Note: the PDK is modified. The flow below ran on ASAP7 with modified .lib files, in which the cells' delays, pin capacitances and power were randomly rescaled. The results are therefore not those of the original ASAP7. The other PDK files (.lef, .gds, wire RC) are unchanged.

**config.mk**
```make
export PLATFORM = asap7
export DESIGN_NAME = term_writer_flat
export DESIGN_NICKNAME = d
export VERILOG_FILES = /design/src/rtl/term_pkg.sv /design/src/rtl/term_if.sv /design/src/rtl/term_csi_parser.sv /design/src/rtl/term_writer.sv /design/src/flat_wrapper.sv
export SDC_FILE = /design/constraint.sdc
export NUM_CORES = 1
export LEC_CHECK = 0
export BC_NLDM_LIB_FILES = /design/modified/asap7sc7p5t_AO_RVT_FF_nldm_211120.lib /design/modified/asap7sc7p5t_INVBUF_RVT_FF_nldm_220122.lib /design/modified/asap7sc7p5t_OA_RVT_FF_nldm_211120.lib /design/modified/asap7sc7p5t_SIMPLE_RVT_FF_nldm_211120.lib /design/modified/asap7sc7p5t_SEQ_RVT_FF_nldm_220123.lib
export BUFFER_PORTS_ARGS = -buffer_cell BUFx2_ASAP7_75t_R
export CAP_MARGIN = 20
export CORE_MARGIN = 1
export CORE_UTILIZATION = 40
export CORNER = BC
export DETAILED_ROUTE_END_ITERATION = 6
export PLACE_DENSITY = 0.68
export SYNTH_ARGS = -nofsm -noshare
export SYNTH_HDL_FRONTEND = slang
export SYNTH_SLANG_ARGS = --single-unit
```
**constraint.sdc**
```tcl
# times in ps, capacitances in fF
create_clock -name clk -period 500 [get_ports clk]
set_input_delay 75 -clock clk [delete_from_list [all_inputs] [get_ports clk]]
set_output_delay 75 -clock clk [all_outputs]
set_load 2 [all_outputs]
```
**src/rtl/term_pkg.sv**
```systemverilog
// Shared constants, state/action types and address packing for the
// byte-stream terminal front end.
package term_pkg;

  localparam int COLS   = 80;
  localparam int ROWS   = 30;
  localparam int ADDR_W = 13;
  localparam int COL_W  = 7;
  localparam int ROW_W  = 5;

  localparam logic [COL_W-1:0] COL_LAST = COL_W'(COLS - 1);
  localparam logic [ROW_W-1:0] ROW_LAST = ROW_W'(ROWS - 1);

  localparam logic [7:0] BLANK        = 8'h20;
  localparam logic [7:0] CHR_CR       = 8'h0D;
  localparam logic [7:0] CHR_CR_HI    = 8'h8D;
  localparam logic [7:0] CHR_LF       = 8'h0A;
  localparam logic [7:0] CHR_BS       = 8'h08;
  localparam logic [7:0] CHR_ESC      = 8'h1B;
  localparam logic [7:0] CHR_LBRACKET = 8'h5B;
  localparam logic [7:0] CHR_SEMI     = 8'h3B;
  localparam logic [7:0] CHR_J        = 8'h4A;
  localparam logic [7:0] CHR_H        = 8'h48;
  localparam logic [7:0] CHR_K        = 8'h4B;

  typedef enum logic [2:0] {
    ST_GROUND     = 3'd0,
    ST_ESC        = 3'd1,
    ST_CSI        = 3'd2,
    ST_CLR_LINE   = 3'd3,
    ST_CLR_SCREEN = 3'd4
  } state_t;

  typedef enum logic [1:0] {
    ACT_NONE       = 2'd0,
    ACT_HOME       = 2'd1,
    ACT_CLR_SCREEN = 2'd2,
    ACT_CLR_LINE   = 2'd3
  } csi_act_t;

  // Character-cell address: row and column fields side by side, no multiply.
  function automatic logic [ADDR_W-1:0] pack_addr(input logic [ROW_W-1:0] row,
                                                  input logic [COL_W-1:0] col);
    pack_addr = {{(ADDR_W - ROW_W - COL_W){1'b0}}, row, col};
  endfunction

  // Row increment with wrap from the last row back to row 0 (no scrolling).
  function automatic logic [ROW_W-1:0] next_row(input logic [ROW_W-1:0] row);
    if (row == ROW_LAST) begin
      next_row = 5'd0;
    end else begin
      next_row = row + 5'd1;
    end
  endfunction

endpackage

```
**src/rtl/term_if.sv**
```systemverilog
// Byte input handshake, VRAM port A write bus and cursor/status outputs.
interface term_if;
  import term_pkg::*;

  logic              in_valid;
  logic [7:0]        in_data;
  logic              in_ready;
  logic              vram_we;
  logic [ADDR_W-1:0] vram_addr;
  logic [7:0]        vram_data;
  logic [COL_W-1:0]  cur_col;
  logic [ROW_W-1:0]  cur_row;
  logic              busy;

  modport slave (
    input  in_valid, in_data,
    output in_ready, vram_we, vram_addr, vram_data, cur_col, cur_row, busy
  );

  modport master (
    output in_valid, in_data,
    input  in_ready, vram_we, vram_addr, vram_data, cur_col, cur_row, busy
  );

endinterface

```
**src/rtl/term_csi_parser.sv**
```systemverilog
// ESC / CSI sequence tracker: decides the next escape-related state and
// accumulates the numeric parameter. The action code is a same-cycle pulse
// qualified by an accepted byte, so the writer can act on it immediately.
module term_csi_parser
  import term_pkg::*;
(
  input  logic     clk,
  input  logic     rst_n,
  input  state_t   state,
  input  logic     accept,
  input  logic [7:0] data,
  output state_t   esc_next,
  output csi_act_t act
);

  logic [6:0] p_r;
  logic [6:0] p_s;
  logic [9:0] p_acc_s;

  // Next escape state, action pulse and parameter update for the accepted byte.
  always_comb begin
    esc_next = state;
    act      = ACT_NONE;
    p_s      = p_r;
    p_acc_s  = ({3'b000, p_r} * 10'd10) + {6'b000000, data[3:0]};
    case (state)
      ST_ESC: begin
        if (accept) begin
          if (data == CHR_LBRACKET) begin
            esc_next = ST_CSI;
            p_s      = 7'd0;
          end else begin
            esc_next = ST_GROUND;
          end
        end else begin
          esc_next = ST_ESC;
        end
      end
      ST_CSI: begin
        if (accept) begin
          if (data >= 8'h30 && data <= 8'h39) begin
            esc_next = ST_CSI;
            if (p_acc_s > 10'd99) begin
              p_s = 7'd99;
            end else begin
              p_s = p_acc_s[6:0];
            end
          end else if (data == CHR_SEMI) begin
            esc_next = ST_CSI;
            p_s      = 7'd0;
          end else if (data < 8'h20) begin
            esc_next = ST_GROUND;
          end else if (data >= 8'h40 && data <= 8'h7E) begin
            esc_next = ST_GROUND;
            case (data)
              CHR_J: begin
                if (p_r == 7'd2) begin
                  act = ACT_CLR_SCREEN;
                end else begin
                  act = ACT_NONE;
                end
              end
              CHR_H:   act = ACT_HOME;
              CHR_K:   act = ACT_CLR_LINE;
              default: act = ACT_NONE;
            endcase
          end else begin
            // Intermediate bytes (0x20..0x3F other than digits/';') are skipped.
            esc_next = ST_CSI;
          end
        end else begin
          esc_next = ST_CSI;
        end
      end
      default: begin
        esc_next = state;
      end
    endcase
  end

  // Parameter accumulator register.
  always_ff @(posedge clk or negedge rst_n) begin
    if (!rst_n) begin
      p_r <= 7'd0;
    end else begin
      p_r <= p_s;
    end
  end

endmodule

```
**src/rtl/term_writer.sv**
```systemverilog
// Terminal front end: accepts UART bytes, keeps the cursor, and issues
// one character-cell write per cycle to VRAM port A, including line and
// screen clears. All outputs come straight from registers.
module term_writer
  import term_pkg::*;
(
  input  logic  clk,
  input  logic  btn_rst_n,
  term_if.slave bus
);

  state_t            state_r, state_s;
  logic [COL_W-1:0]  col_r, col_s;
  logic [ROW_W-1:0]  row_r, row_s;
  logic [COL_W-1:0]  clr_col_r, clr_col_s;
  logic [ROW_W-1:0]  clr_row_r, clr_row_s;
  logic              we_r, we_s;
  logic [ADDR_W-1:0] addr_r, addr_s;
  logic [7:0]        data_r, data_s;
  logic              ready_r, ready_s;
  logic              busy_r, busy_s;
  logic              accept_s;
  state_t            esc_next_s;
  csi_act_t          act_s;

  assign accept_s = bus.in_valid && ready_r;

  term_csi_parser u_csi (
    .clk      (clk),
    .rst_n    (btn_rst_n),
    .state    (state_r),
    .accept   (accept_s),
    .data     (bus.in_data),
    .esc_next (esc_next_s),
    .act      (act_s)
  );

  // Next state, cursor, clear counters and the write to issue this cycle.
  always_comb begin
    state_s   = state_r;
    col_s     = col_r;
    row_s     = row_r;
    clr_col_s = clr_col_r;
    clr_row_s = clr_row_r;
    we_s      = 1'b0;
    addr_s    = addr_r;
    data_s    = data_r;
    case (state_r)
      ST_GROUND: begin
        if (accept_s) begin
          if (bus.in_data >= 8'h20 && bus.in_data <= 8'h7E) begin
            we_s   = 1'b1;
            addr_s = pack_addr(row_r, col_r);
            data_s = bus.in_data;
            if (col_r == COL_LAST) begin
              col_s     = 7'd0;
              row_s     = next_row(row_r);
              clr_row_s = next_row(row_r);
              clr_col_s = 7'd0;
              state_s   = ST_CLR_LINE;
            end else begin
              col_s = col_r + 7'd1;
            end
          end else begin
            case (bus.in_data)
              CHR_CR, CHR_CR_HI: col_s = 7'd0;
              CHR_LF: begin
                row_s     = next_row(row_r);
                clr_row_s = next_row(row_r);
                clr_col_s = 7'd0;
                state_s   = ST_CLR_LINE;
              end
              CHR_BS: begin
                if (col_r != 7'd0) begin
                  col_s  = col_r - 7'd1;
                  we_s   = 1'b1;
                  addr_s = pack_addr(row_r, col_r - 7'd1);
                  data_s = BLANK;
                end else begin
                  col_s = col_r;
                end
              end
              CHR_ESC: state_s = ST_ESC;
              default: state_s = ST_GROUND;
            endcase
          end
        end else begin
          state_s = ST_GROUND;
        end
      end
      ST_ESC, ST_CSI: begin
        if (accept_s) begin
          state_s = esc_next_s;
          case (act_s)
            ACT_HOME: begin
              col_s = 7'd0;
              row_s = 5'd0;
            end
            ACT_CLR_SCREEN: begin
              col_s     = 7'd0;
              row_s     = 5'd0;
              clr_col_s = 7'd0;
              clr_row_s = 5'd0;
              state_s   = ST_CLR_SCREEN;
            end
            ACT_CLR_LINE: begin
              clr_row_s = row_r;
              clr_col_s = 7'd0;
              state_s   = ST_CLR_LINE;
            end
            default: state_s = esc_next_s;
          endcase
        end else begin
          state_s = state_r;
        end
      end
      ST_CLR_LINE: begin
        we_s   = 1'b1;
        addr_s = pack_addr(clr_row_r, clr_col_r);
        data_s = BLANK;
        if (clr_col_r == COL_LAST) begin
          clr_col_s = 7'd0;
          state_s   = ST_GROUND;
        end else begin
          clr_col_s = clr_col_r + 7'd1;
        end
      end
      ST_CLR_SCREEN: begin
        we_s   = 1'b1;
        addr_s = pack_addr(clr_row_r, clr_col_r);
        data_s = BLANK;
        if (clr_col_r == COL_LAST) begin
          clr_col_s = 7'd0;
          if (clr_row_r == ROW_LAST) begin
            clr_row_s = 5'd0;
            state_s   = ST_GROUND;
          end else begin
            clr_row_s = clr_row_r + 5'd1;
          end
        end else begin
          clr_col_s = clr_col_r + 7'd1;
        end
      end
      default: begin
        clr_col_s = 7'd0;
        clr_row_s = 5'd0;
        state_s   = ST_CLR_SCREEN;
      end
    endcase
    ready_s = (state_s == ST_GROUND) || (state_s == ST_ESC) || (state_s == ST_CSI);
    busy_s  = (state_s == ST_CLR_LINE) || (state_s == ST_CLR_SCREEN);
  end

  // State, cursor and output registers; reset starts a full screen clear.
  always_ff @(posedge clk or negedge btn_rst_n) begin
    if (!btn_rst_n) begin
      state_r   <= ST_CLR_SCREEN;
      col_r     <= 7'd0;
      row_r     <= 5'd0;
      clr_col_r <= 7'd0;
      clr_row_r <= 5'd0;
      we_r      <= 1'b0;
      addr_r    <= {ADDR_W{1'b0}};
      data_r    <= 8'h00;
      ready_r   <= 1'b0;
      busy_r    <= 1'b1;
    end else begin
      state_r   <= state_s;
      col_r     <= col_s;
      row_r     <= row_s;
      clr_col_r <= clr_col_s;
      clr_row_r <= clr_row_s;
      we_r      <= we_s;
      addr_r    <= addr_s;
      data_r    <= data_s;
      ready_r   <= ready_s;
      busy_r    <= busy_s;
    end
  end

  assign bus.in_ready  = ready_r;
  assign bus.vram_we   = we_r;
  assign bus.vram_addr = addr_r;
  assign bus.vram_data = data_r;
  assign bus.cur_col   = col_r;
  assign bus.cur_row   = row_r;
  assign bus.busy      = busy_r;

endmodule
```
**src/flat_wrapper.sv**
```systemverilog
// flat-port wrapper written by rule: the top's interface ports become plain ports
module term_writer_flat import term_pkg::*;
  (clk, btn_rst_n, bus_in_valid, bus_in_data, bus_in_ready, bus_vram_we, bus_vram_addr, bus_vram_data, bus_cur_col, bus_cur_row, bus_busy);
  term_if bus_i ();
  input  logic clk;
  input  logic btn_rst_n;
  input wire logic [$bits(bus_i.in_valid)-1:0] bus_in_valid;
  input wire logic [$bits(bus_i.in_data)-1:0] bus_in_data;
  output wire logic [$bits(bus_i.in_ready)-1:0] bus_in_ready;
  output wire logic [$bits(bus_i.vram_we)-1:0] bus_vram_we;
  output wire logic [$bits(bus_i.vram_addr)-1:0] bus_vram_addr;
  output wire logic [$bits(bus_i.vram_data)-1:0] bus_vram_data;
  output wire logic [$bits(bus_i.cur_col)-1:0] bus_cur_col;
  output wire logic [$bits(bus_i.cur_row)-1:0] bus_cur_row;
  output wire logic [$bits(bus_i.busy)-1:0] bus_busy;
  assign bus_i.in_valid = bus_in_valid;
  assign bus_i.in_data = bus_in_data;
  assign bus_in_ready = bus_i.in_ready;
  assign bus_vram_we = bus_i.vram_we;
  assign bus_vram_addr = bus_i.vram_addr;
  assign bus_vram_data = bus_i.vram_data;
  assign bus_cur_col = bus_i.cur_col;
  assign bus_cur_row = bus_i.cur_row;
  assign bus_busy = bus_i.busy;
  term_writer u_core (.clk(clk), .btn_rst_n(btn_rst_n), .bus(bus_i));
endmodule
```
**asap7_excerpts/config.mk**
```make
# Some lines of asap7/config.mk
# The design's config.mk overrides what is set with ?=.
export DONT_USE_CELLS          = *x1p*_ASAP7* *xp*_ASAP7*
export DONT_USE_CELLS          += SDF* ICG*
export IO_PLACER_H             ?= M4
export IO_PLACER_V             ?= M5
export MIN_ROUTING_LAYER       ?= M2
export MIN_CLK_ROUTING_LAYER   ?= M4
export MAX_ROUTING_LAYER       ?= M7
```
**asap7_excerpts/tech.lef**
```lef
# Some lines of asap7/lef/asap7_tech_1x_201209.lef
LAYER M1
  TYPE ROUTING ;
  DIRECTION VERTICAL ;
  PITCH 0.036 ;
  WIDTH 0.018 ;
END M1
LAYER M2
  TYPE ROUTING ;
  DIRECTION HORIZONTAL ;
  WIDTH 0.018 ;
  PITCH 0.045 0.036 ;
END M2
LAYER M3
  TYPE ROUTING ;
  DIRECTION VERTICAL ;
  PITCH 0.036 ;
  WIDTH 0.018 ;
END M3
LAYER M4
  TYPE ROUTING ;
  DIRECTION HORIZONTAL ;
  PITCH 0.048 ;
  WIDTH 0.024 ;
END M4
LAYER M5
  TYPE ROUTING ;
  DIRECTION VERTICAL ;
  PITCH 0.048 ;
  WIDTH 0.024 ;
END M5
LAYER M6
  TYPE ROUTING ;
  DIRECTION HORIZONTAL ;
  PITCH 0.064 ;
  WIDTH 0.032 ;
END M6
LAYER M7
  TYPE ROUTING ;
  DIRECTION VERTICAL ;
  PITCH 0.064 ;
  WIDTH 0.032 ;
  TYPE ROUTING ;
  DIRECTION VERTICAL ;
END M7
# Some lines of asap7/lef/asap7sc7p5t_28_R_1x_220121a.lef
SITE asap7sc7p5t
  CLASS CORE ;
  SIZE 0.054 BY 0.270 ;
END asap7sc7p5t
```
**asap7_excerpts/setRC.tcl**
```tcl
# Some lines of asap7/setRC.tcl
# Resistance in kohm and capacitance in fF, per um of wire. Final timing uses extracted values instead.
set_layer_rc -layer M2 -resistance 4.62311E-02 -capacitance 1.84542E-01
set_layer_rc -layer M3 -resistance 3.63251E-02 -capacitance 1.53955E-01
set_layer_rc -layer M4 -resistance 2.03083E-02 -capacitance 1.89434E-01
set_layer_rc -layer M5 -resistance 1.93005E-02 -capacitance 1.71593E-01
set_layer_rc -layer M6 -resistance 1.18619E-02 -capacitance 1.76146E-01
set_layer_rc -layer M7 -resistance 1.25311E-02 -capacitance 1.47030E-01
set_wire_rc -signal -resistance 3.23151E-02 -capacitance 1.73323E-01
set_wire_rc -clock -resistance 5.13971E-02 -capacitance 1.44549E-01
```
**asap7_excerpts/modified/cells.lib**
```liberty
/* Modified .lib (not the original ASAP7 values) */
/* Excerpt of the modified library that the flow read. Cells: for some kinds of gate, the type with
   the most instances after synthesis (run 1). Some cells of the worst setup path after synthesis
   (run 1) are included. Some of that path's arcs have their delay table, with only the index points
   near the path's slews and loads. Where several tables fit an arc's edges, the slowest sets its
   delay; tables that set no delay on this path are left out. The other tables are samples, cut to
   their first index points. Units and nominal conditions, the same in each file, are given once.
   Other cells, attributes and tables are omitted. */
/* /design/modified/asap7sc7p5t_AO_RVT_FF_nldm_211120.lib (modified) */
library (asap7sc7p5t_AO_RVT_FF_nldm_211120) {
  delay_model : table_lookup;
  capacitive_load_unit (1,ff);
  leakage_power_unit : "1pW";
  time_unit : "1ps";
  voltage_unit : "1V";
  nom_voltage : 0.77;
  lu_table_template (delay_template_7x7_x1) {
    variable_1 : input_net_transition;
    variable_2 : total_output_net_capacitance;
  }
  power_lut_template (power_template_7x7_x1) {
    variable_1 : input_transition_time;
    variable_2 : total_output_net_capacitance;
  }
  cell (AO21x1_ASAP7_75t_R) {
    area : 0.08748;
    leakage_power () {
      value : 136.965;
    }
    pin (Y) {
      direction : output;
      function : "(A1 * A2) + (B)";
      internal_power () {
        related_pin : "B";
        when : "(!A1 * !A2)";
        rise_power (power_template_7x7_x1) {
          index_1 ("5, 10");
          index_2 ("0.72, 1.44, 2.88");
          values ( \
            "0.0759834, 0.079558, 0.082658", \
            "0.072335, 0.0752764, 0.078485" \
          );
        }
      }
    }
    pin (A1) {
      direction : input;
      capacitance : 0.669609;
      rise_capacitance : 0.669609;
      fall_capacitance : 0.660525;
    }
    pin (A2) {
      direction : input;
      capacitance : 0.684907;
      rise_capacitance : 0.684907;
      fall_capacitance : 0.684721;
    }
    pin (B) {
      direction : input;
      capacitance : 0.68522;
      rise_capacitance : 0.676963;
      fall_capacitance : 0.68522;
    }
  }
  cell (AO32x1_ASAP7_75t_R) {
    area : 0.11664;
    pin (Y) {
      direction : output;
      function : "(A1 * A2 * A3) + (B1 * B2)";
      timing () {
        related_pin : "A3";
        timing_sense : positive_unate;
        timing_type : combinational;
        when : "(A1 * A2 * B1 * !B2)";
        cell_fall (delay_template_7x7_x1) {
          index_1 ("10, 20, 40");
          index_2 ("1.44, 2.88, 5.76, 11.52");
          values ( \
            "19.86, 23.0772, 28.7231, 39.3389", \
            "21.7401, 24.9506, 30.6069, 41.2079", \
            "25.0094, 28.2773, 33.9518, 44.5601" \
          );
        }
      }
    }
    pin (A1) {
      direction : input;
      capacitance : 0.600408;
      rise_capacitance : 0.595116;
      fall_capacitance : 0.600408;
    }
    pin (A2) {
      direction : input;
      capacitance : 0.507316;
      rise_capacitance : 0.507316;
      fall_capacitance : 0.503699;
    }
    pin (A3) {
      direction : input;
      capacitance : 0.558844;
      rise_capacitance : 0.558844;
      fall_capacitance : 0.554939;
    }
    pin (B1) {
      direction : input;
      capacitance : 0.524782;
      rise_capacitance : 0.523972;
      fall_capacitance : 0.524782;
    }
    pin (B2) {
      direction : input;
      capacitance : 0.478536;
      rise_capacitance : 0.478536;
      fall_capacitance : 0.472991;
    }
  }
}
/* /design/modified/asap7sc7p5t_INVBUF_RVT_FF_nldm_220122.lib (modified) */
library (asap7sc7p5t_INVBUF_RVT_FF_nldm_211120) {
  lu_table_template (delay_template_7x7_x1) {
    variable_1 : input_net_transition;
    variable_2 : total_output_net_capacitance;
  }
  power_lut_template (power_template_7x7_x1) {
    variable_1 : input_transition_time;
    variable_2 : total_output_net_capacitance;
  }
  cell (BUFx2_ASAP7_75t_R) {
    area : 0.0729;
    leakage_power () {
      value : 134.817;
    }
    pin (Y) {
      direction : output;
      function : "A";
    }
    pin (A) {
      direction : input;
      capacitance : 0.530879;
      rise_capacitance : 0.530879;
      fall_capacitance : 0.53057;
    }
  }
  cell (BUFx4f_ASAP7_75t_R) {
    area : 0.11664;
    pin (Y) {
      direction : output;
      function : "A";
      timing () {
        related_pin : "A";
        timing_sense : positive_unate;
        timing_type : combinational;
        cell_fall (delay_template_7x7_x1) {
          index_1 ("5, 10, 20");
          index_2 ("2.88, 5.76, 11.52");
          values ( \
            "8.20422, 9.60397, 12.0197", \
            "9.28339, 10.6866, 13.0979", \
            "11.2421, 12.6172, 15.0381" \
          );
        }
      }
    }
    pin (A) {
      direction : input;
      capacitance : 1.00275;
      rise_capacitance : 1.00275;
      fall_capacitance : 1.00224;
    }
  }
  cell (INVx1_ASAP7_75t_R) {
    area : 0.04374;
    leakage_power () {
      value : 75.3434;
    }
    pin (Y) {
      direction : output;
      function : "!A";
      timing () {
        related_pin : "A";
        timing_sense : negative_unate;
        timing_type : combinational;
        cell_rise (delay_template_7x7_x1) {
          index_1 ("5, 10");
          index_2 ("2.88, 5.76");
          values ( \
            "10.2823, 17.3889", \
            "11.8329, 18.9765" \
          );
        }
      }
      internal_power () {
        related_pin : "A";
        rise_power (power_template_7x7_x1) {
          index_1 ("5, 10");
          index_2 ("0.72, 1.44");
          values ( \
            "0.0764959, 0.0787837", \
            "0.0736524, 0.0750293" \
          );
        }
      }
    }
    pin (A) {
      direction : input;
      capacitance : 0.74525;
      rise_capacitance : 0.745209;
      fall_capacitance : 0.74525;
    }
  }
}
/* /design/modified/asap7sc7p5t_OA_RVT_FF_nldm_211120.lib (modified) */
library (asap7sc7p5t_OA_RVT_FF_nldm_211120) {
  lu_table_template (delay_template_7x7_x1) {
    variable_1 : input_net_transition;
    variable_2 : total_output_net_capacitance;
  }
  cell (OA211x2_ASAP7_75t_R) {
    area : 0.11664;
    leakage_power () {
      value : 132.943;
    }
    pin (Y) {
      direction : output;
      function : "(A1 * B * C) + (A2 * B * C)";
    }
    pin (A1) {
      direction : input;
      capacitance : 0.633164;
      rise_capacitance : 0.627868;
      fall_capacitance : 0.633164;
    }
    pin (A2) {
      direction : input;
      capacitance : 0.66739;
      rise_capacitance : 0.666978;
      fall_capacitance : 0.66739;
    }
    pin (B) {
      direction : input;
      capacitance : 0.51131;
      rise_capacitance : 0.51131;
      fall_capacitance : 0.50344;
    }
    pin (C) {
      direction : input;
      capacitance : 0.523295;
      rise_capacitance : 0.523295;
      fall_capacitance : 0.513796;
    }
  }
  cell (OAI22x1_ASAP7_75t_R) {
    area : 0.1458;
    pin (Y) {
      direction : output;
      function : "(!A1 * !A2) + (!B1 * !B2)";
      timing () {
        related_pin : "B2";
        timing_sense : negative_unate;
        timing_type : combinational;
        when : "(A1 * A2 * !B1)";
        cell_rise (delay_template_7x7_x1) {
          index_1 ("5, 10, 20, 40");
          index_2 ("0.72, 1.44, 2.88");
          values ( \
            "7.8191, 9.42973, 12.6455", \
            "9.08839, 10.7108, 13.9366", \
            "11.5092, 13.4006, 16.6252", \
            "14.9137, 17.3483, 21.5199" \
          );
        }
      }
    }
    pin (A1) {
      direction : input;
      capacitance : 1.40124;
      rise_capacitance : 1.38211;
      fall_capacitance : 1.40124;
    }
    pin (A2) {
      direction : input;
      capacitance : 1.56217;
      rise_capacitance : 1.56217;
      fall_capacitance : 1.56105;
    }
    pin (B1) {
      direction : input;
      capacitance : 1.29214;
      rise_capacitance : 1.29052;
      fall_capacitance : 1.29214;
    }
    pin (B2) {
      direction : input;
      capacitance : 1.46163;
      rise_capacitance : 1.46163;
      fall_capacitance : 1.44239;
    }
  }
}
/* /design/modified/asap7sc7p5t_SIMPLE_RVT_FF_nldm_211120.lib (modified) */
library (asap7sc7p5t_SIMPLE_RVT_FF_nldm_250407) {
  lu_table_template (delay_template_7x7) {
    variable_1 : input_net_transition;
    variable_2 : total_output_net_capacitance;
  }
  cell (AND3x1_ASAP7_75t_R) {
    area : 0.08748;
    cell_leakage_power : 137.347;
    leakage_power () {
      value : 137.347;
    }
    pin (Y) {
      direction : output;
      function : "(A * B * C)";
    }
    pin (A) {
      direction : input;
      capacitance : 0.881985;
      rise_capacitance : 0.88077;
      fall_capacitance : 0.881985;
    }
    pin (B) {
      direction : input;
      capacitance : 0.826803;
      rise_capacitance : 0.826803;
      fall_capacitance : 0.811723;
    }
    pin (C) {
      direction : input;
      capacitance : 0.871313;
      rise_capacitance : 0.871313;
      fall_capacitance : 0.855195;
    }
  }
  cell (AND4x1_ASAP7_75t_R) {
    area : 0.10206;
    pin (Y) {
      direction : output;
      function : "(A * B * C * D)";
      timing () {
        related_pin : "B";
        timing_sense : positive_unate;
        timing_type : combinational;
        cell_rise (delay_template_7x7) {
          index_1 ("20, 40, 80, 160");
          index_2 ("0.72, 1.44");
          values ( \
            "14.6266, 16.4408", \
            "16.581, 18.4475", \
            "19.5045, 21.412", \
            "23.8287, 25.8169" \
          );
        }
      }
    }
    pin (A) {
      direction : input;
      capacitance : 0.887747;
      rise_capacitance : 0.886124;
      fall_capacitance : 0.887747;
    }
    pin (B) {
      direction : input;
      capacitance : 0.82871;
      rise_capacitance : 0.82871;
      fall_capacitance : 0.814477;
    }
    pin (C) {
      direction : input;
      capacitance : 0.82635;
      rise_capacitance : 0.82635;
      fall_capacitance : 0.810853;
    }
    pin (D) {
      direction : input;
      capacitance : 0.850576;
      rise_capacitance : 0.850576;
      fall_capacitance : 0.834095;
    }
  }
  cell (FAx1_ASAP7_75t_R) {
    area : 0.20412;
    cell_leakage_power : 232.688;
    leakage_power () {
      value : 232.688;
    }
    pin (CON) {
      direction : output;
      function : "(!A * !B) + (!A * !CI) + (!B * !CI)";
    }
    pin (SN) {
      direction : output;
      function : "(A * B * !CI) + (A * !B * CI) + (!A * B * CI) + (!A * !B * !CI)";
      timing () {
        related_pin : "CI";
        timing_sense : non_unate;
        timing_type : combinational;
        cell_rise (delay_template_7x7) {
          index_1 ("5, 10, 20");
          index_2 ("2.88, 5.76");
          values ( \
            "46.4059, 77.6408", \
            "47.7547, 79.0333", \
            "50.4301, 81.7605" \
          );
        }
      }
    }
    pin (A) {
      direction : input;
      capacitance : 2.14544;
      rise_capacitance : 2.14544;
      fall_capacitance : 2.14347;
    }
    pin (B) {
      direction : input;
      capacitance : 2.35408;
      rise_capacitance : 2.35065;
      fall_capacitance : 2.35408;
    }
    pin (CI) {
      direction : input;
      capacitance : 1.73385;
      rise_capacitance : 1.73149;
      fall_capacitance : 1.73385;
    }
  }
  cell (NAND2x1_ASAP7_75t_R) {
    area : 0.08748;
    cell_leakage_power : 95.6599;
    leakage_power () {
      value : 95.6599;
    }
    pin (Y) {
      direction : output;
      function : "(!A) + (!B)";
      timing () {
        related_pin : "A";
        timing_sense : negative_unate;
        timing_type : combinational;
        cell_rise (delay_template_7x7) {
          index_1 ("5, 10, 20");
          index_2 ("0.72, 1.44");
          values ( \
            "4.42032, 5.5616", \
            "5.35457, 6.50267", \
            "7.00775, 8.37381" \
          );
        }
      }
    }
    pin (A) {
      direction : input;
      capacitance : 1.41346;
      rise_capacitance : 1.41346;
      fall_capacitance : 1.36936;
    }
    pin (B) {
      direction : input;
      capacitance : 1.41552;
      rise_capacitance : 1.41341;
      fall_capacitance : 1.41552;
    }
  }
  cell (NOR2x1_ASAP7_75t_R) {
    area : 0.08748;
    cell_leakage_power : 91.2871;
    leakage_power () {
      value : 91.2871;
    }
    pin (Y) {
      direction : output;
      function : "(!A * !B)";
      timing () {
        related_pin : "B";
        timing_sense : negative_unate;
        timing_type : combinational;
        cell_fall (delay_template_7x7) {
          index_1 ("5, 10, 20, 40");
          index_2 ("0.72, 1.44, 2.88");
          values ( \
            "5.87988, 7.73974, 11.2822", \
            "7.23561, 9.25377, 12.8308", \
            "8.9865, 11.655, 15.9225", \
            "11.3385, 14.8072, 20.4075" \
          );
        }
      }
    }
    pin (A) {
      direction : input;
      capacitance : 1.23107;
      rise_capacitance : 1.18961;
      fall_capacitance : 1.23107;
    }
    pin (B) {
      direction : input;
      capacitance : 1.24773;
      rise_capacitance : 1.24773;
      fall_capacitance : 1.24552;
    }
  }
  cell (OR3x1_ASAP7_75t_R) {
    area : 0.08748;
    cell_leakage_power : 93.9206;
    leakage_power () {
      value : 93.9206;
    }
    pin (Y) {
      direction : output;
      function : "(A) + (B) + (C)";
      timing () {
        related_pin : "C";
        timing_sense : positive_unate;
        timing_type : combinational;
        cell_fall (delay_template_7x7) {
          index_1 ("20, 40");
          index_2 ("2.88, 5.76, 11.52");
          values ( \
            "18.9473, 23.7527, 32.6502", \
            "20.7403, 25.6136, 34.545" \
          );
        }
      }
    }
    pin (A) {
      direction : input;
      capacitance : 0.895562;
      rise_capacitance : 0.895562;
      fall_capacitance : 0.89388;
    }
    pin (B) {
      direction : input;
      capacitance : 0.840066;
      rise_capacitance : 0.824;
      fall_capacitance : 0.840066;
    }
    pin (C) {
      direction : input;
      capacitance : 0.885387;
      rise_capacitance : 0.867433;
      fall_capacitance : 0.885387;
    }
  }
  cell (TIEHIx1_ASAP7_75t_R) {
    area : 0.04374;
    cell_leakage_power : 1.77293;
    leakage_power () {
      value : 1.77293;
    }
    pin (H) {
      direction : output;
      function : "1";
    }
  }
  cell (XNOR2x2_ASAP7_75t_R) {
    area : 0.16038;
    cell_leakage_power : 398.262;
    leakage_power () {
      value : 398.262;
    }
    pin (Y) {
      direction : output;
      function : "(A * B) + (!A * !B)";
      timing () {
        related_pin : "A";
        timing_sense : non_unate;
        timing_type : combinational;
        cell_rise (delay_template_7x7) {
          index_1 ("5, 10, 20");
          index_2 ("1.44, 2.88, 5.76");
          values ( \
            "17.4177, 19.3223, 22.7417", \
            "18.3882, 20.2973, 23.7134", \
            "20.0868, 21.9936, 25.4184" \
          );
        }
      }
    }
    pin (A) {
      direction : input;
      capacitance : 1.39609;
      rise_capacitance : 1.38782;
      fall_capacitance : 1.39609;
    }
    pin (B) {
      direction : input;
      capacitance : 1.3085;
      rise_capacitance : 1.3085;
      fall_capacitance : 1.1845;
    }
  }
}
/* /design/modified/asap7sc7p5t_SEQ_RVT_FF_nldm_220123.lib (modified) */
library (asap7sc7p5t_SEQ_RVT_FF_nldm_220123) {
  lu_table_template (delay_template_7x7) {
    variable_1 : input_net_transition;
    variable_2 : total_output_net_capacitance;
  }
  power_lut_template (passive_power_template_7x1) {
    variable_1 : input_transition_time;
  }
  cell (DFFASRHQNx1_ASAP7_75t_R) {
    area : 0.37908;
    leakage_power () {
      value : 259.313;
    }
    pin (QN) {
      direction : output;
      function : "IQN";
      timing () {
        related_pin : "CLK";
        timing_sense : non_unate;
        timing_type : rising_edge;
        cell_rise (delay_template_7x7) {
          index_1 ("5, 10");
          index_2 ("0.72, 1.44");
          values ( \
            "25.1219, 27.5235", \
            "26.1521, 28.5607" \
          );
        }
      }
    }
    pin (CLK) {
      direction : input;
      capacitance : 0.558499;
      rise_capacitance : 0.558499;
      fall_capacitance : 0.558283;
      internal_power () {
        when : "(!D * !RESETN * !SETN * !QN)";
        rise_power (passive_power_template_7x1) {
          index_1 ("5, 10, 20");
          values ( \
            "0.24753, 0.243948, 0.240479" \
          );
        }
      }
    }
    pin (D) {
      direction : input;
      capacitance : 0.692006;
      rise_capacitance : 0.692006;
      fall_capacitance : 0.688767;
    }
    pin (RESETN) {
      direction : input;
      capacitance : 0.891229;
      rise_capacitance : 0.891229;
      fall_capacitance : 0.888336;
    }
    pin (SETN) {
      direction : input;
      capacitance : 1.29255;
      rise_capacitance : 1.28994;
      fall_capacitance : 1.29255;
    }
    ff (IQN,IQNN) {
      clear : "!SETN";
      clocked_on : "CLK";
      next_state : "!D";
      preset : "!RESETN";
    }
  }
}
```
The following results are with the modified .lib, not the original.
# Yosys cells after proc, flatten, opt, wreduce, memory -nomap -nowiden
# Index checks and enable logic that the tools add are counted.
# classes
reduce_logical	25
shifts	0
order_cmp	7
div	0
n_mux	75
multipliers	1
bitwise	1
add_sub_neg	6
eq_ne	42
# ops
cell	count
7-bit two-way mux	19
13-bit two-way mux	4
5-bit two-way mux	10
7-bit one-hot mux with 2 select lines	3
8-bit by 7-bit == test with 1-bit output, second input constant	4
8-bit two-way mux	4
13-bit one-hot mux with 2 select lines	1
8-bit by 4-bit == test with 1-bit output, second input constant	3
2-bit two-way mux	12
3-bit two-way mux	7
7-bit one-hot mux with 3 select lines	1
5-bit one-hot mux with 2 select lines	2
5-bit one-hot mux with 4 select lines	1
8-bit by 6-bit >= comparator with 1-bit output, second input constant	2
8-bit one-hot mux with 2 select lines	1
7-bit by 1-bit adder with 7-bit output, second input constant	2
7-bit == test, second input constant	2
3-bit by 2-bit == test with 1-bit output, second input constant	4
3-bit one-hot mux with 2 select lines	2
3-bit one-hot mux with 4 select lines	1
6-bit AND reduction	2
10-bit by 4-bit adder with 10-bit output	1
5-bit by 1-bit adder with 5-bit output, second input constant	2
5-bit == test, second input constant	2
37 further kinds	65
# word_totals
regBits	58
latchBits	0
inputBits	11
ram_bits	0
mem_bits_ro	0
mem_count	0

# Longest topological paths before layout
# Gate-level depths: netlist (run 1).
# logic_depth
word_depth	16
ltp_mapped	13

# Hierarchy
# Synthesis (run 1) repeated with hierarchy kept, for this count alone.
# hier_totals
hier_cells	556
area_unflattened_um2	68.847
# by_module_without_submodules
mod	area_per_inst_um2	cells_per_inst	n_inst
term_writer	53.086	422	1
term_csi_parser	15.761	134	1

# Worst setup path after synthesis (run 1)
# No wires, ideal clock.
# synth_timing
kind	input to register
start	input port bus_in_data[1]
end	register u_core.u_csi.p_r[4]
stages	11
t_arrival_ps	283.5
path_slack_ps	206.1
setup_time_ps	10.4
path_cell_list	BUFx4f -> INVx1 -> NOR2x1 -> FAx1 -> INVx1 -> FAx1 -> AND4x1 -> NOR2x1 -> AO32x1 -> OR3x1 -> OAI22x1
# synth_between
elab_chain_len	6
word_cells_on_any_way	14
# synth_lines
element	line_no	source
from (decl)	flat_wrapper.sv:8	input wire logic [$bits(bus_i.in_data)-1:0] bus_in_data;
10-bit by 4-bit adder with 10-bit output	term_csi_parser.sv:25	p_acc_s = ({3'b000, p_r} * 10'd10) + {6'b000000, data[3:0]};
10-bit by 7-bit greater-than comparator with 1-bit output	term_csi_parser.sv:43	if (p_acc_s > 10'd99) begin
7-bit two-way mux	term_csi_parser.sv:43	
7-bit two-way mux	term_csi_parser.sv:41	if (data >= 8'h30 && data <= 8'h39) begin
7-bit two-way mux	term_csi_parser.sv:40	if (accept) begin
7-bit one-hot mux with 2 select lines	term_csi_parser.sv:26	case (state)
to (signal assigned)	term_csi_parser.sv:86	p_r <= p_s;
to (decl)	term_csi_parser.sv:16	logic [6:0] p_r;
# Parallel ways exist; a longest one is shown, timed or not. The select of a mux whose other input is x is not followed.
# A chain may end at the register's enable or synchronous reset.

# Final worst setup path (run 1)
# layout_timing
start	register u_core.u_csi.p_r[3]
end	register u_core.u_csi.p_r[4]
# layout_between
elab_chain_len	7
# layout_lines
element	line_no
7-bit by 3-bit multiplier with 9-bit output *	term_csi_parser.sv:25
10-bit by 4-bit adder with 10-bit output *	term_csi_parser.sv:25
10-bit by 7-bit greater-than comparator with 1-bit output	term_csi_parser.sv:43
7-bit two-way mux *	term_csi_parser.sv:43
7-bit two-way mux *	term_csi_parser.sv:41
7-bit two-way mux *	term_csi_parser.sv:40
7-bit one-hot mux with 2 select lines *	term_csi_parser.sv:26
# Every way passes the cells marked *; elsewhere a longest branch is shown, timed or not. The select of a mux whose other input is x is not followed.

# Use of the excerpt's cells after synthesis (run 1)
# synth_cell_usage
lib_cell	count	area_um2
INVx1	64	2.799
DFFASRHQNx1	56	21.228
AO21x1	47	4.112
OR3x1	30	2.624
AND3x1	29	2.537
BUFx2	29	2.114
NOR2x1	27	2.362
OA211x2	22	2.566
NAND2x1	22	1.925
XNOR2x2	17	2.726
AND4x1	13	1.327
BUFx4f	7	0.816
OAI22x1	6	0.875
AO32x1	5	0.583
FAx1	4	0.816
TIEHIx1	1	0.044
types not in the excerpt (32)	156	18.371
total	535	67.826

# Worst setup path after synthesis (run 1), arc by arc
# No wires, ideal clock.
# synth_path_start
kind	input to register
input_arrival_ps	75.0
# synth_path_arcs
lib_cell	arc	edges	in_slew_ps	fanout	load_cap_fF	arc_delay_ps	t_out_ps
BUFx4f	A -> Y	fall -> fall	0.0	10	9.45	10.1	85.1
INVx1	A -> Y	fall -> rise	9.6	5	5.10	17.2	102.3
NOR2x1	B -> Y	rise -> fall	30.1	1	2.35	16.4	118.6
FAx1	B -> CON	fall -> rise	19.1	1	0.75	17.2	135.9
INVx1	A -> Y	rise -> fall	24.1	1	1.73	11.0	146.8
FAx1	CI -> SN	fall -> rise	13.4	3	3.27	52.9	199.7
AND4x1	B -> Y	rise -> rise	60.6	1	1.25	19.5	219.2
NOR2x1	B -> Y	rise -> fall	9.2	1	0.55	6.6	225.8
AO32x1	A3 -> Y	fall -> fall	12.5	5	4.34	26.4	252.2
OR3x1	C -> Y	fall -> fall	20.2	3	4.03	20.9	273.0
OAI22x1	B2 -> Y	fall -> rise	15.8	1	0.69	10.4	283.5
# synth_path_end
t_arrival_ps	283.5
t_required_ps	489.6
path_slack_ps	206.1

The following results are with the modified .lib, not the original.
==> summary.md, run 1 <==
| Metric | Value |
|---|---|
| H-tree depth | 2 |
| Largest net degree at the start of global routing | 57 |
| Die span in x | ~15 µm |
| Combinational Power Share | ~15% |
| Vias after detailed routing | 5099 |
| Prevailing post-synth register cell | DFFASRHQNx1 |
| Placer congestion estimate | 0.561 |
| Total setup buffers inserted after CTS | 0 |
| Starting Density | 41.2% |
| Switching Share | 43.6% |
| Hold Slack | 27.4 ps |
| Sw power | about 0.00009 W |
| VDD IR-drop max | 1.25 mV |
| Clock slew at reported path FFs | 17 ps |
| Vias per std cell | roughly 7.4 |
| Crit-path max cell delay | 53 ps |
| Cell variety after synth | 48 |
| Top cell by count, worst path | XNOR2x2 |
| Vias in the first global route | 4552 |
| Synthesized cell area | 67.8 µm² |
| Synth top area share | 31.3% |
| Worst Setup Start Kind | flop |
| Antenna Nets Post-Route | 0 |
| Chip Height | between 15 and 20 µm |
| Largest family of logic cells by synthesized area | simple AND/OR/NAND/NOR gates |
| Root Buffer | BUFx4 |
| CP Max Fanout | 12 |
| Synth area leaders | DFFASRHQNx1, AO21x1, INVx1 |
| Critical path class | reg2reg |
| Core ar. | ~160 µm² |
| Final Hold Vio Count | 0 |
| Fmax | 3.19 GHz |
| Worst-Margin Slew | ~170 ps |
| Warnings, synthesis | 1 |
| Synth Instances | 535 |
| Sink Count | 56 |
| Slowest CP cell | DFFASRHQNx1 |
| TNS Setup | 0 ps |
| Adder-Cell Fraction of Synth Area | 1.40% |
| Async set-reset flop share out of synthesis | between 90% and 100% |
| Clock latency on the worst-skew pair | 30 ps |
| Unrepaired setup endpoints after global routing | false |
| Skew final | ~2.8 ps |
| Routed wire length | 1370 µm |
| Fill count | 839 |
| Leak Pwr | 75.5 nW |
| Final min period | 314 ps |
| Xor-xnor portion of the synthesized cell area | 4.97% |
| Max-cap violations | 0 |
| CP cell instances | XNOR2x2 > OR2x2 > INVx1 > FAx1 > FAx1 > XNOR2x2 > XNOR2x2 > XNOR2x2 > AND5x1 > AOI22x1 > OR3x1 > OAI22x1 |
| First-pass GRT wire length | 2230 µm |
| Critical Path End Type | flop |
| Required time worst endpoint | 521 ps |
| Std-Cell Rows | 47 |
| N_diodes | 0 |
| DRC viols | 0 |
| Full die area | 226 µm² |
| PortBufs | 44 |
| Tcrit/Tclk final | between 60% and 70% |
| Slew headroom | between 40 and 50% |
| TritonCTS clock tree | done |
| Endpoints failing setup | 0 |
| DR pass1 iterations | 4 |
| Area Growth Syn to Fin | 7.59% |
| Remaining Overflow, GRT | 0 |
| Clk buf depth | 2 |
| DR WL/cell | about 2 µm |
| Power per standard cell area | between 2000 and 3000 mW/mm² |
| Post-Synthesis Mean Instance Area | roughly 0.13 µm² |
| Status | finished clean |
| Register bit total from synthesis | 56 |
| Num CTS Buffers | 5 |
| Data arrival, critical path | 334 ps |
| Simple-gate portion of the synthesized area | a little over a quarter |
| Layout Nets | about 600 |
| Synth top cells by count | INVx1, DFFASRHQNx1, AO21x1, OR3x1 |
| All-Layer GR Usage | 7.45% |
| Synth area leader | DFFASRHQNx1 |
| Setup slack, reg-to-reg | 186 ps |
| Sequential standard cell area | around 21 µm² |
| Clk pwr share | 41.1% |
| Post-CTS Hold Buffers | 0 |
| Complex-gate fraction of the synthesized area | roughly 25% |
| I/O pin count | 47 |
| Post_cts resized | 0 |
| Multi-input logic area | 39.2 µm² |
| Slew Limit Fails | 0 |
| DRT iter0 DRCs | 146 |
| Worst hold path type | reg2reg |
| Post-synthesis sequential area ratio | 31.3% |
| Share of cells above drive strength 1 | 29.4% |
| DP Wirelength | 1040 µm |
| Internal power | ~0.00012 W |
| Most common cell in the netlist | INVx1 |
| Reg power frac | ~44% |
-- kinds of logic (layout without fill, tap and decap cells) --
logic type | after synthesis | after routing
simple gates | 187 | 187
fa+ha+maj | 5 | 5
compound gates | 148 | 148
buf+inv | 116 | 121
xor+xnor | 21 | 21
flops | 56 | 56
other cells | 2 | 58
-- placed cells by master, fill, tap and decap left out, types with 3 or more instances in the layout --
cell / netlist / routed
AND2x2: 16 / 16
AND3x1: 29 / 29
AND4x1: 13 / 13
AND4x2: 3 / 3
AND5x1: 6 / 6
AO21x1: 47 / 47
AO221x1: 4 / 4
AO22x1: 4 / 4
AO31x2: 3 / 3
AO32x1: 5 / 5
AOI21x1: 16 / 16
AOI22x1: 4 / 4
BUFx2: 29 / 44
BUFx4: 0 / 5
DFFASRHQNx1: 56 / 56
FAx1: 4 / 4
INVx1: 64 / 64
INVx2: 5 / 6
NAND2x1: 22 / 22
NAND3x1: 3 / 3
NOR2x1: 27 / 27
NOR2x2: 3 / 3
OA211x2: 22 / 22
OA21x2: 19 / 19
OAI21x1: 9 / 9
OAI22x1: 6 / 6
OR2x2: 18 / 18
OR3x1: 30 / 30
OR4x1: 4 / 4
OR5x1: 5 / 5
TIEHIx1: 1 / 56
XNOR2x2: 17 / 17
XOR2x2: 4 / 4
-- worst paths after layout --
kind                                                          start                                  end  cells past startpoint
min in group asynchronous                                 btn_rst_n      u_core.clr_row_r[2]$_DFFE_PN0P_                      1
worst min-delay path            u_core.bus.vram_addr[5]$_DFFE_PN0P_  u_core.bus.vram_addr[5]$_DFFE_PN0P_                      1
max in group asynchronous                                 btn_rst_n            u_core.bus.busy$_DFF_PN1_                      1
worst max register to register      u_core.u_csi.p_r[3]$_DFFE_PN0P_      u_core.u_csi.p_r[4]$_DFFE_PN0P_                     12
worst min register to register  u_core.bus.vram_addr[5]$_DFFE_PN0P_  u_core.bus.vram_addr[5]$_DFFE_PN0P_                      1
worst max-delay path                u_core.u_csi.p_r[3]$_DFFE_PN0P_      u_core.u_csi.p_r[4]$_DFFE_PN0P_                     12
-- layout make-up --
type | instances | share of cell area (%)
Multi-Input combinational cell | 361 | 53.7
Clock inverter | 3 | 0.659
Tie cell | 58 | 3.48
Timing Repair Buffer | 44 | 4.40
Tap cell | 94 | 3.76
Sequential cell | 56 | 29.1
Inverter | 69 | 4.24
Clock buffer | 5 | 0.699
-- critical path, delay by kind of cell (launching register included) --
family / cells / cell delay (ps)
XOR/XNOR: 4 / 93
AO/OA/AOI/OAI: 2 / 25
AND/OR/NAND/NOR: 3 / 52
flip-flops: 1 / 53
buffers and inverters: 1 / 8
adder cells (fa/ha/maj): 2 / 68
-- metal layers --
layer  vias up  track usage (%)  wire [µm]
M7           -                0          0
M6           0                0          0
M5           0             1.54         23
M4          26             1.79        153
M3         349             14.6        657
M2        2828             18.5        538
M1        1896                -          -
-- flip-flops by register name, indices dropped and copies added (netlist names) --
signal,cells
u_core.clr_row_r,5
u_core.bus.busy,1
u_core.bus.vram_addr,12
u_core.u_csi.p_r,7
u_core.bus.vram_data,7
u_core.bus.cur_row,5
u_core.bus.vram_we,1
u_core.clr_col_r,7
u_core.bus.cur_col,7
u_core.state_r,3
u_core.bus.in_ready,1
-- power by group through the flow --
stage	Clock [W]	Combinational (W)	Sequential, W
finish	0.0000848	0.0000307	0.0000909
global route	0.0000903	0.0000326	0.0000907
CTS	0.0000866	0.0000305	0.0000909
detailed placement	0	0.0000305	0.0000934
global placement	0	0.0000304	0.0000934
floorplan	0	0.0000250	0.0000933
-- through the flow --
| step | std cells | total power [W] | setup slack, ps | util (%) | cell area, µm² |
|---|---|---|---|---|---|
| after detailed placement | 682 | 0.000124 | 181 | 43.8 | 72.0 |
| final | 690 | 0.000206 | 186 | 44.4 | 73.0 |
| after global routing | 690 | 0.000214 | 178 | 44.4 | 73.0 |
| after CTS | 690 | 0.000208 | 190 | 44.4 | 73.0 |
| after global placement | 682 | 0.000124 | 188 | 43.8 | 72.0 |
| after floorplan | 591 | 0.000118 | 206 | - | 70.3 |
(Power assumes the default switching activity.)
==> inputs of run 2 (changes only) <==
- clock period: 500 -> 305 ps (I/O delays scaled with it)
The following results are with the modified .lib, not the original.
==> summary.md, run 2 (synthesized netlist as in run 1, its figures left out) <==
| Metric | Value |
|---|---|
| Die span in x | 15.0 µm (unchanged) |
| Setup slack, reg-to-reg | 28 ps (-158 ps) |
| Final instance area | 73.7 µm² (+0.96%) |
| Post-CTS Hold Buffers | 0 (unchanged) |
| Crit-path leading delay family | XOR/XNOR gates |
| M4 Use GR | 1.69% (-0.10 points) |
| DRC viols | 0 (unchanged) |
| Worst setup startpoint | u_core.u_csi.p_r[1]$_DFFE_PN0P_ |
| TNS Setup | 0 ps (unchanged) |
| Sink Count | 56 (unchanged) |
| Worst flop-to-flop path startpoint | u_core.u_csi.p_r[1]$_DFFE_PN0P_ |
| Final min period | 277 ps (-36.5 ps) |
| Worst slack, placed | 29.5 ps (-152 ps) |
| Slowest CP cell | DFFASRHQNx1 |
| Hold endpoint | u_core.bus.vram_addr[1]$_DFFE_PN0P_ |
| DRT iter0 DRCs | 127 (-13%) |
| I/O pin count | 47 (unchanged) |
| Crit-path max cell delay | 38 ps (-15 ps) |
| Commonest non-fill, non-tap cells in the layout | INVx1, DFFASRHQNx1, TIEHIx1, AO21x1, BUFx2 |
| Power per standard cell area | 4580 mW/mm² (+62%) |
| CP cell instances | XNOR2x2 > OR2x2 > INVx1 > FAx1 > FAx1 > XNOR2x2 > XNOR2x2 > XNOR2x2 > AND5x1 > AOI22x1 > OR3x1 > OAI22x1 |
| CP Max Fanout | 5 (-7) |
| Slew headroom | 54.5% (+8.1 points) |
| Layout Nets | 618 (+1.3%) |
| Worst Setup Start Kind | flop |
| All-Layer GR Usage | 7.63% (+0.18 points) |
| Fmax | 3.61 GHz (+13%) |
| Remaining Overflow, GRT | 0 (unchanged) |
| Chip Height | 15.0 µm (unchanged) |
| Total setup buffers inserted after CTS | 0 (unchanged) |
| Critical path class | reg2reg |
| N_diodes | 0 (unchanged) |
| Top cell by count, worst path | XNOR2x2 |
| Commonest non-fill, non-tap cell in the layout | INVx1 |
| Number of flip-flops in the largest register | 12 (unchanged) |
| Endpoints failing setup | 0 (unchanged) |
| Vias after detailed routing | 5064 (-0.69%) |
| Required time worst endpoint | 325 ps (-195 ps) |
| Critical Path End Type | flop |
| Root Buffer | BUFx4 |
| Antenna Nets Post-Route | 0 (unchanged) |
| Vias in the first global route | 4637 (+1.9%) |
| Clock slew at reported path FFs | 17 ps (about the same) |
| Placer congestion estimate | 0.563 (+0.48%) |
| Data arrival, critical path | 297 ps (-37 ps) |
| DP Wirelength | 1070 µm (+2.7%) |
| Vias per std cell | 7.26 (-1.8%) |
| Worst reg2reg endpoint | u_core.u_csi.p_r[4]$_DFFE_PN0P_ |
| Status | finished clean |
| Slew Limit Fails | 0 (unchanged) |
| Area Growth Syn to Fin | 8.62% |
| Routed wire length | 1400 µm (+1.6%) |
| WHS Path Cells | 1 (unchanged) |
| Skew final | 2.73 ps (-0.0268 ps) |
| Setup WS post-layout | 27.8 ps (-158 ps) |
| Most crowded layer after global routing | M2 |
| Leak Pwr | 76.7 nW (+1.7%) |
| First-pass GRT wire length | 2270 µm (+2.1%) |
| Worst hold path type | reg2reg |
| Num CTS Buffers | 5 (unchanged) |
| TritonCTS clock tree | done |
| Hold_sp | u_core.bus.vram_addr[1]$_DFFE_PN0P_ |
| DR WL/cell | 2.00 µm (+0.44%) |
| Starting Density | 41.2% (unchanged) |
| Tcrit/Tclk final | 90.9% (+28 points) |
| Unrepaired setup endpoints after global routing | false |
| Post_cts resized | 0 (unchanged) |
| Core ar. | 164 µm² (unchanged) |
| M3 GRT Util | 14.6% (+0.054 points) |
| DR pass1 iterations | 2 (-2) |
| DP Area | 72.7 µm² (+0.97%) |
| Full die area | 226 µm² (unchanged) |
| Clk buf depth | 2 (unchanged) |
| Clock latency on the worst-skew pair | 30 ps (about the same) |
| Largest net degree at the start of global routing | 57 (unchanged) |
| VDD IR-drop max | 2.10 mV (+68%) |
| Worst-Margin Slew | 146 ps (-26.1 ps) |
| H-tree depth | 2 (unchanged) |
| R2R depth | 12 (unchanged) |
| GR M2 Demand/Resource | 19.5% (+1.0 points) |
| Final Hold Vio Count | 0 (unchanged) |
| Std-Cell Rows | 47 (unchanged) |
| WP buf/inv | 1 (unchanged) |
| Post-layout util | 44.8% (+0.43 points) |
| PortBufs | 44 (unchanged) |
| Share of cells above drive strength 1 | 30.3% (+0.94 points) |
| Max-cap violations | 0 (unchanged) |
## run 2: cell types whose count changed in the layout (fill, tap and decap cells not counted), sizes merged
cell  delta
BUF      +9
INV      -1
## run 2: how the worst max path moves through the flow
stage | end | slack [ps] | cells past startpoint
after global routing | u_core.u_csi.p_r[4]$_DFFE_PN0P_ | 20 | 12
final | u_core.u_csi.p_r[4]$_DFFE_PN0P_ | 28 | 12
after floorplan | u_core.u_csi.p_r[4]$_DFFE_PN0P_ | 26 | 12
after global placement | u_core.u_csi.p_r[4]$_DFFE_PN0P_ | 33 | 12
after CTS | u_core.u_csi.p_r[4]$_DFFE_PN0P_ | 29 | 12
after detailed placement | u_core.u_csi.p_r[4]$_DFFE_PN0P_ | 30 | 12
## run 2: area by class of cell
cell class	count	area, µm²
Clock inverter	2	0.379
Clock buffer	6	0.612
Inverter	69	3.09
Tap cell	94	2.74
Fill cell	842	90.8
Timing Repair Buffer	52	3.91
Sequential cell	56	21.2
Multi-Input combinational cell	361	39.2
Tie cell	58	2.54
## run 2: stage by stage
| stage | instances | total power (W) | hold slack (ps) |
|---|---|---|---|
| floorplan | 591 | 0.000194 | 26.4 |
| global placement | 690 | 0.000203 | 27.2 |
| detailed placement | 690 | 0.000204 | 27.5 |
| CTS | 698 | 0.000340 | 27.6 |
| global route | 698 | 0.000350 | 28.4 |
| finish | 698 | 0.000338 | 27.7 |
## run 2: worst register-to-register path, stage delays in order (launching register included)
cell	delay (ps)
DFFASRHQNx1	38
XNOR2x2	26
OR2x2	11
INVx1	8
FAx1	19
FAx1	34
XNOR2x2	25
XNOR2x2	21
XNOR2x2	18
AND5x1	20
AOI22x1	13
OR3x1	22
OAI22x1	11
## run 2: routing by layer
layer / vias to the layer above / wire length [µm] / share of wire [%]
M7: - / 0 / 0
M6: 0 / 0 / 0
M5: 0 / 25 / 1.8
M4: 26 / 139 / 10
M3: 309 / 651 / 47
M2: 2817 / 579 / 42
M1: 1912 / - / -
## run 2: report_power, final
part | total [W] | internal [W] | switching [W] | leakage (nW)
clock network | 0.000138 | 0.0000372 | 0.000100 | 1.00
registers | 0.000149 | 0.000149 | 0 | 8.99
logic | 0.0000512 | 0.00000946 | 0.0000417 | 66.7
==> inputs of run 3 (changes only) <==
- CORE_UTILIZATION: 40 -> 45
- PLACE_DENSITY: 0.68 -> 0.74
The following results are with the modified .lib, not the original.
==> summary.md, run 3 (synthesized netlist as in run 1, its figures left out) <==
| Metric | Value |
|---|---|
| N_diodes | 0 (unchanged) |
| All-Layer GR Usage | 8.32% (+0.70 points) |
| Share of cells above drive strength 1 | 30.3% (unchanged) |
| Post_cts resized | 0 (unchanged) |
| Num CTS Buffers | 5 (unchanged) |
| Clock latency on the worst-skew pair | 31 ps (about the same) |
| Antenna Nets Post-Route | 0 (unchanged) |
| DP Wirelength | 1050 µm (-1.2%) |
| Largest net degree at the start of global routing | 57 (unchanged) |
| Power per standard cell area | 4690 mW/mm² (+2.2%) |
| DRC viols | 0 (unchanged) |
| Vias after detailed routing | 5112 (+0.95%) |
| Skew final | 3.63 ps (+0.893 ps) |
| Remaining Overflow, GRT | 0 (unchanged) |
| Core ar. | 148 µm² (-9.8%) |
| Clk buf depth | 2 (unchanged) |
| Hold Slack | 27.2 ps (-0.522 ps) |
| DR WL/cell | 2.00 µm (about the same) |
| Worst Setup Start Kind | flop |
| Slew Limit Fails | 0 (unchanged) |
| Status | finished clean |
| Chip Height | 14.3 µm (-5.0%) |
| Placer congestion estimate | 0.575 (+2.1%) |
| Tcrit/Tclk final | 91.5% (+0.58 points) |
| TNS Setup | 0 ps (unchanged) |
| H-tree depth | 2 (unchanged) |
| Final Hold Vio Count | 0 (unchanged) |
| Critical path class | reg2reg |
| Unrepaired setup endpoints after global routing | false |
| Routed wire length | 1390 µm (-0.57%) |
| Design Power | 0.000344 W (+1.8%) |
| Root Buffer | BUFx4 |
| Endpoints failing setup | 0 (unchanged) |
| Post-CTS Hold Buffers | 0 (unchanged) |
| Commonest non-fill, non-tap cell in the layout | INVx1 |
| PortBufs | 44 (unchanged) |
| Final min period | 279 ps (+1.76 ps) |
| Full die area | 204 µm² (-9.7%) |
| Vias in the first global route | 4613 (-0.52%) |
| Clock slew at reported path FFs | 18 ps (about the same) |
| VDD IR-drop max | 2.33 mV (+11%) |
| Slew headroom | 52.6% (-1.9 points) |
| I/O pin count | 47 (unchanged) |
| Number of flip-flops in the largest register | 12 (unchanged) |
| Leak Pwr | 76.9 nW (+0.25%) |
| Fmax | 3.59 GHz (-0.63%) |
| CP Max Fanout | 5 (unchanged) |
| DRT iter0 DRCs | 191 (+50%) |
| Total setup buffers inserted after CTS | 0 (unchanged) |
| Max-cap violations | 0 (unchanged) |
| DR pass1 iterations | 4 (+2) |
| Area Growth Syn to Fin | 8.21% |
| First-pass GRT wire length | 2250 µm (-0.88%) |
| Std-Cell Rows | 45 (-4.3%) |
| Starting Density | 45.7% (+4.5 points) |
| Commonest non-fill, non-tap cells in the layout | INVx1, DFFASRHQNx1, TIEHIx1, AO21x1, BUFx2 |
| Layout Nets | 618 (unchanged) |
| Worst hold path type | reg2reg |
| Die span in x | 14.3 µm (-5.0%) |
| TritonCTS clock tree | done |
| Sink Count | 56 (unchanged) |
| Worst-Margin Slew | 152 ps (+6.00 ps) |
| Data arrival, critical path | 300 ps (+2 ps) |
| Required time worst endpoint | 326 ps (about the same) |
| Critical Path End Type | flop |
| Vias per std cell | 7.37 (+1.5%) |
## run 3: changes by cell type in the layout (fill, tap and decap cells not counted)
cell	before	now
INVx4	0	2
INVx8	0	1
CKINVDCx5p33	1	0
INVx2	6	5
BUFx4	6	5
## run 3: report_power, final
group          leakage [nW]  internal (W)  switching [W]
Combinational          66.7    0.00000945      0.0000417
Sequential             8.99      0.000149              0
Clock                  1.19     0.0000335       0.000111
## run 3: cell type report
class	count	area [µm²]
Tie cell	58	2.54
Clock inverter	3	0.321
Fill cell	767	74.9
Timing Repair Buffer	52	3.91
Multi-Input combinational cell	361	39.2
Clock buffer	5	0.510
Sequential cell	56	21.2
Inverter	69	3.09
Tap cell	90	2.62
## run 3: path summary, 6_finish.rpt
kind / from / endpoint / slack [ps] / depth (start not counted)
hold reg to reg: u_core.bus.vram_addr[2]$_DFFE_PN0P_ / u_core.bus.vram_addr[2]$_DFFE_PN0P_ / 27 / 1
min in group asynchronous: btn_rst_n / u_core.bus.vram_addr[2]$_DFFE_PN0P_ / 42 / 1
setup reg to reg: u_core.u_csi.p_r[1]$_DFFE_PN0P_ / u_core.u_csi.p_r[4]$_DFFE_PN0P_ / 26 / 12
setup / recovery: u_core.u_csi.p_r[1]$_DFFE_PN0P_ / u_core.u_csi.p_r[4]$_DFFE_PN0P_ / 26 / 12
hold / removal: u_core.bus.vram_addr[2]$_DFFE_PN0P_ / u_core.bus.vram_addr[2]$_DFFE_PN0P_ / 27 / 1
max in group asynchronous: btn_rst_n / u_core.bus.busy$_DFF_PN1_ / 209 / 1
## run 3: critical path, cell delays in order (launching register included)
cell	delay [ps]
DFFASRHQNx1	38
XNOR2x2	26
OR2x2	11
INVx1	8
FAx1	19
FAx1	34
XNOR2x2	25
XNOR2x2	21
XNOR2x2	18
AND5x1	20
AOI22x1	13
OR3x1	22
OAI22x1	12
## run 3: layer usage
layer  routed length (µm)  track usage, %  share of wire [%]
M3                    690            16.6                 50
M5                     20            1.49                1.4
M7                      0               0                  0
M2                    536            20.6                 39
M4                    140            1.63                 10
M6                      0               0                  0
## run 3: metrics by stage
step	utilization (%)	area, µm²	cells	worst slack, ps
floorplan	-	70.3	591	25.6
global placement	48.9	72.6	686	33.3
detailed placement	48.9	72.6	686	27.7
CTS	49.5	73.4	694	26.7
global route	49.5	73.4	694	19.5
finish	49.5	73.4	694	26.1
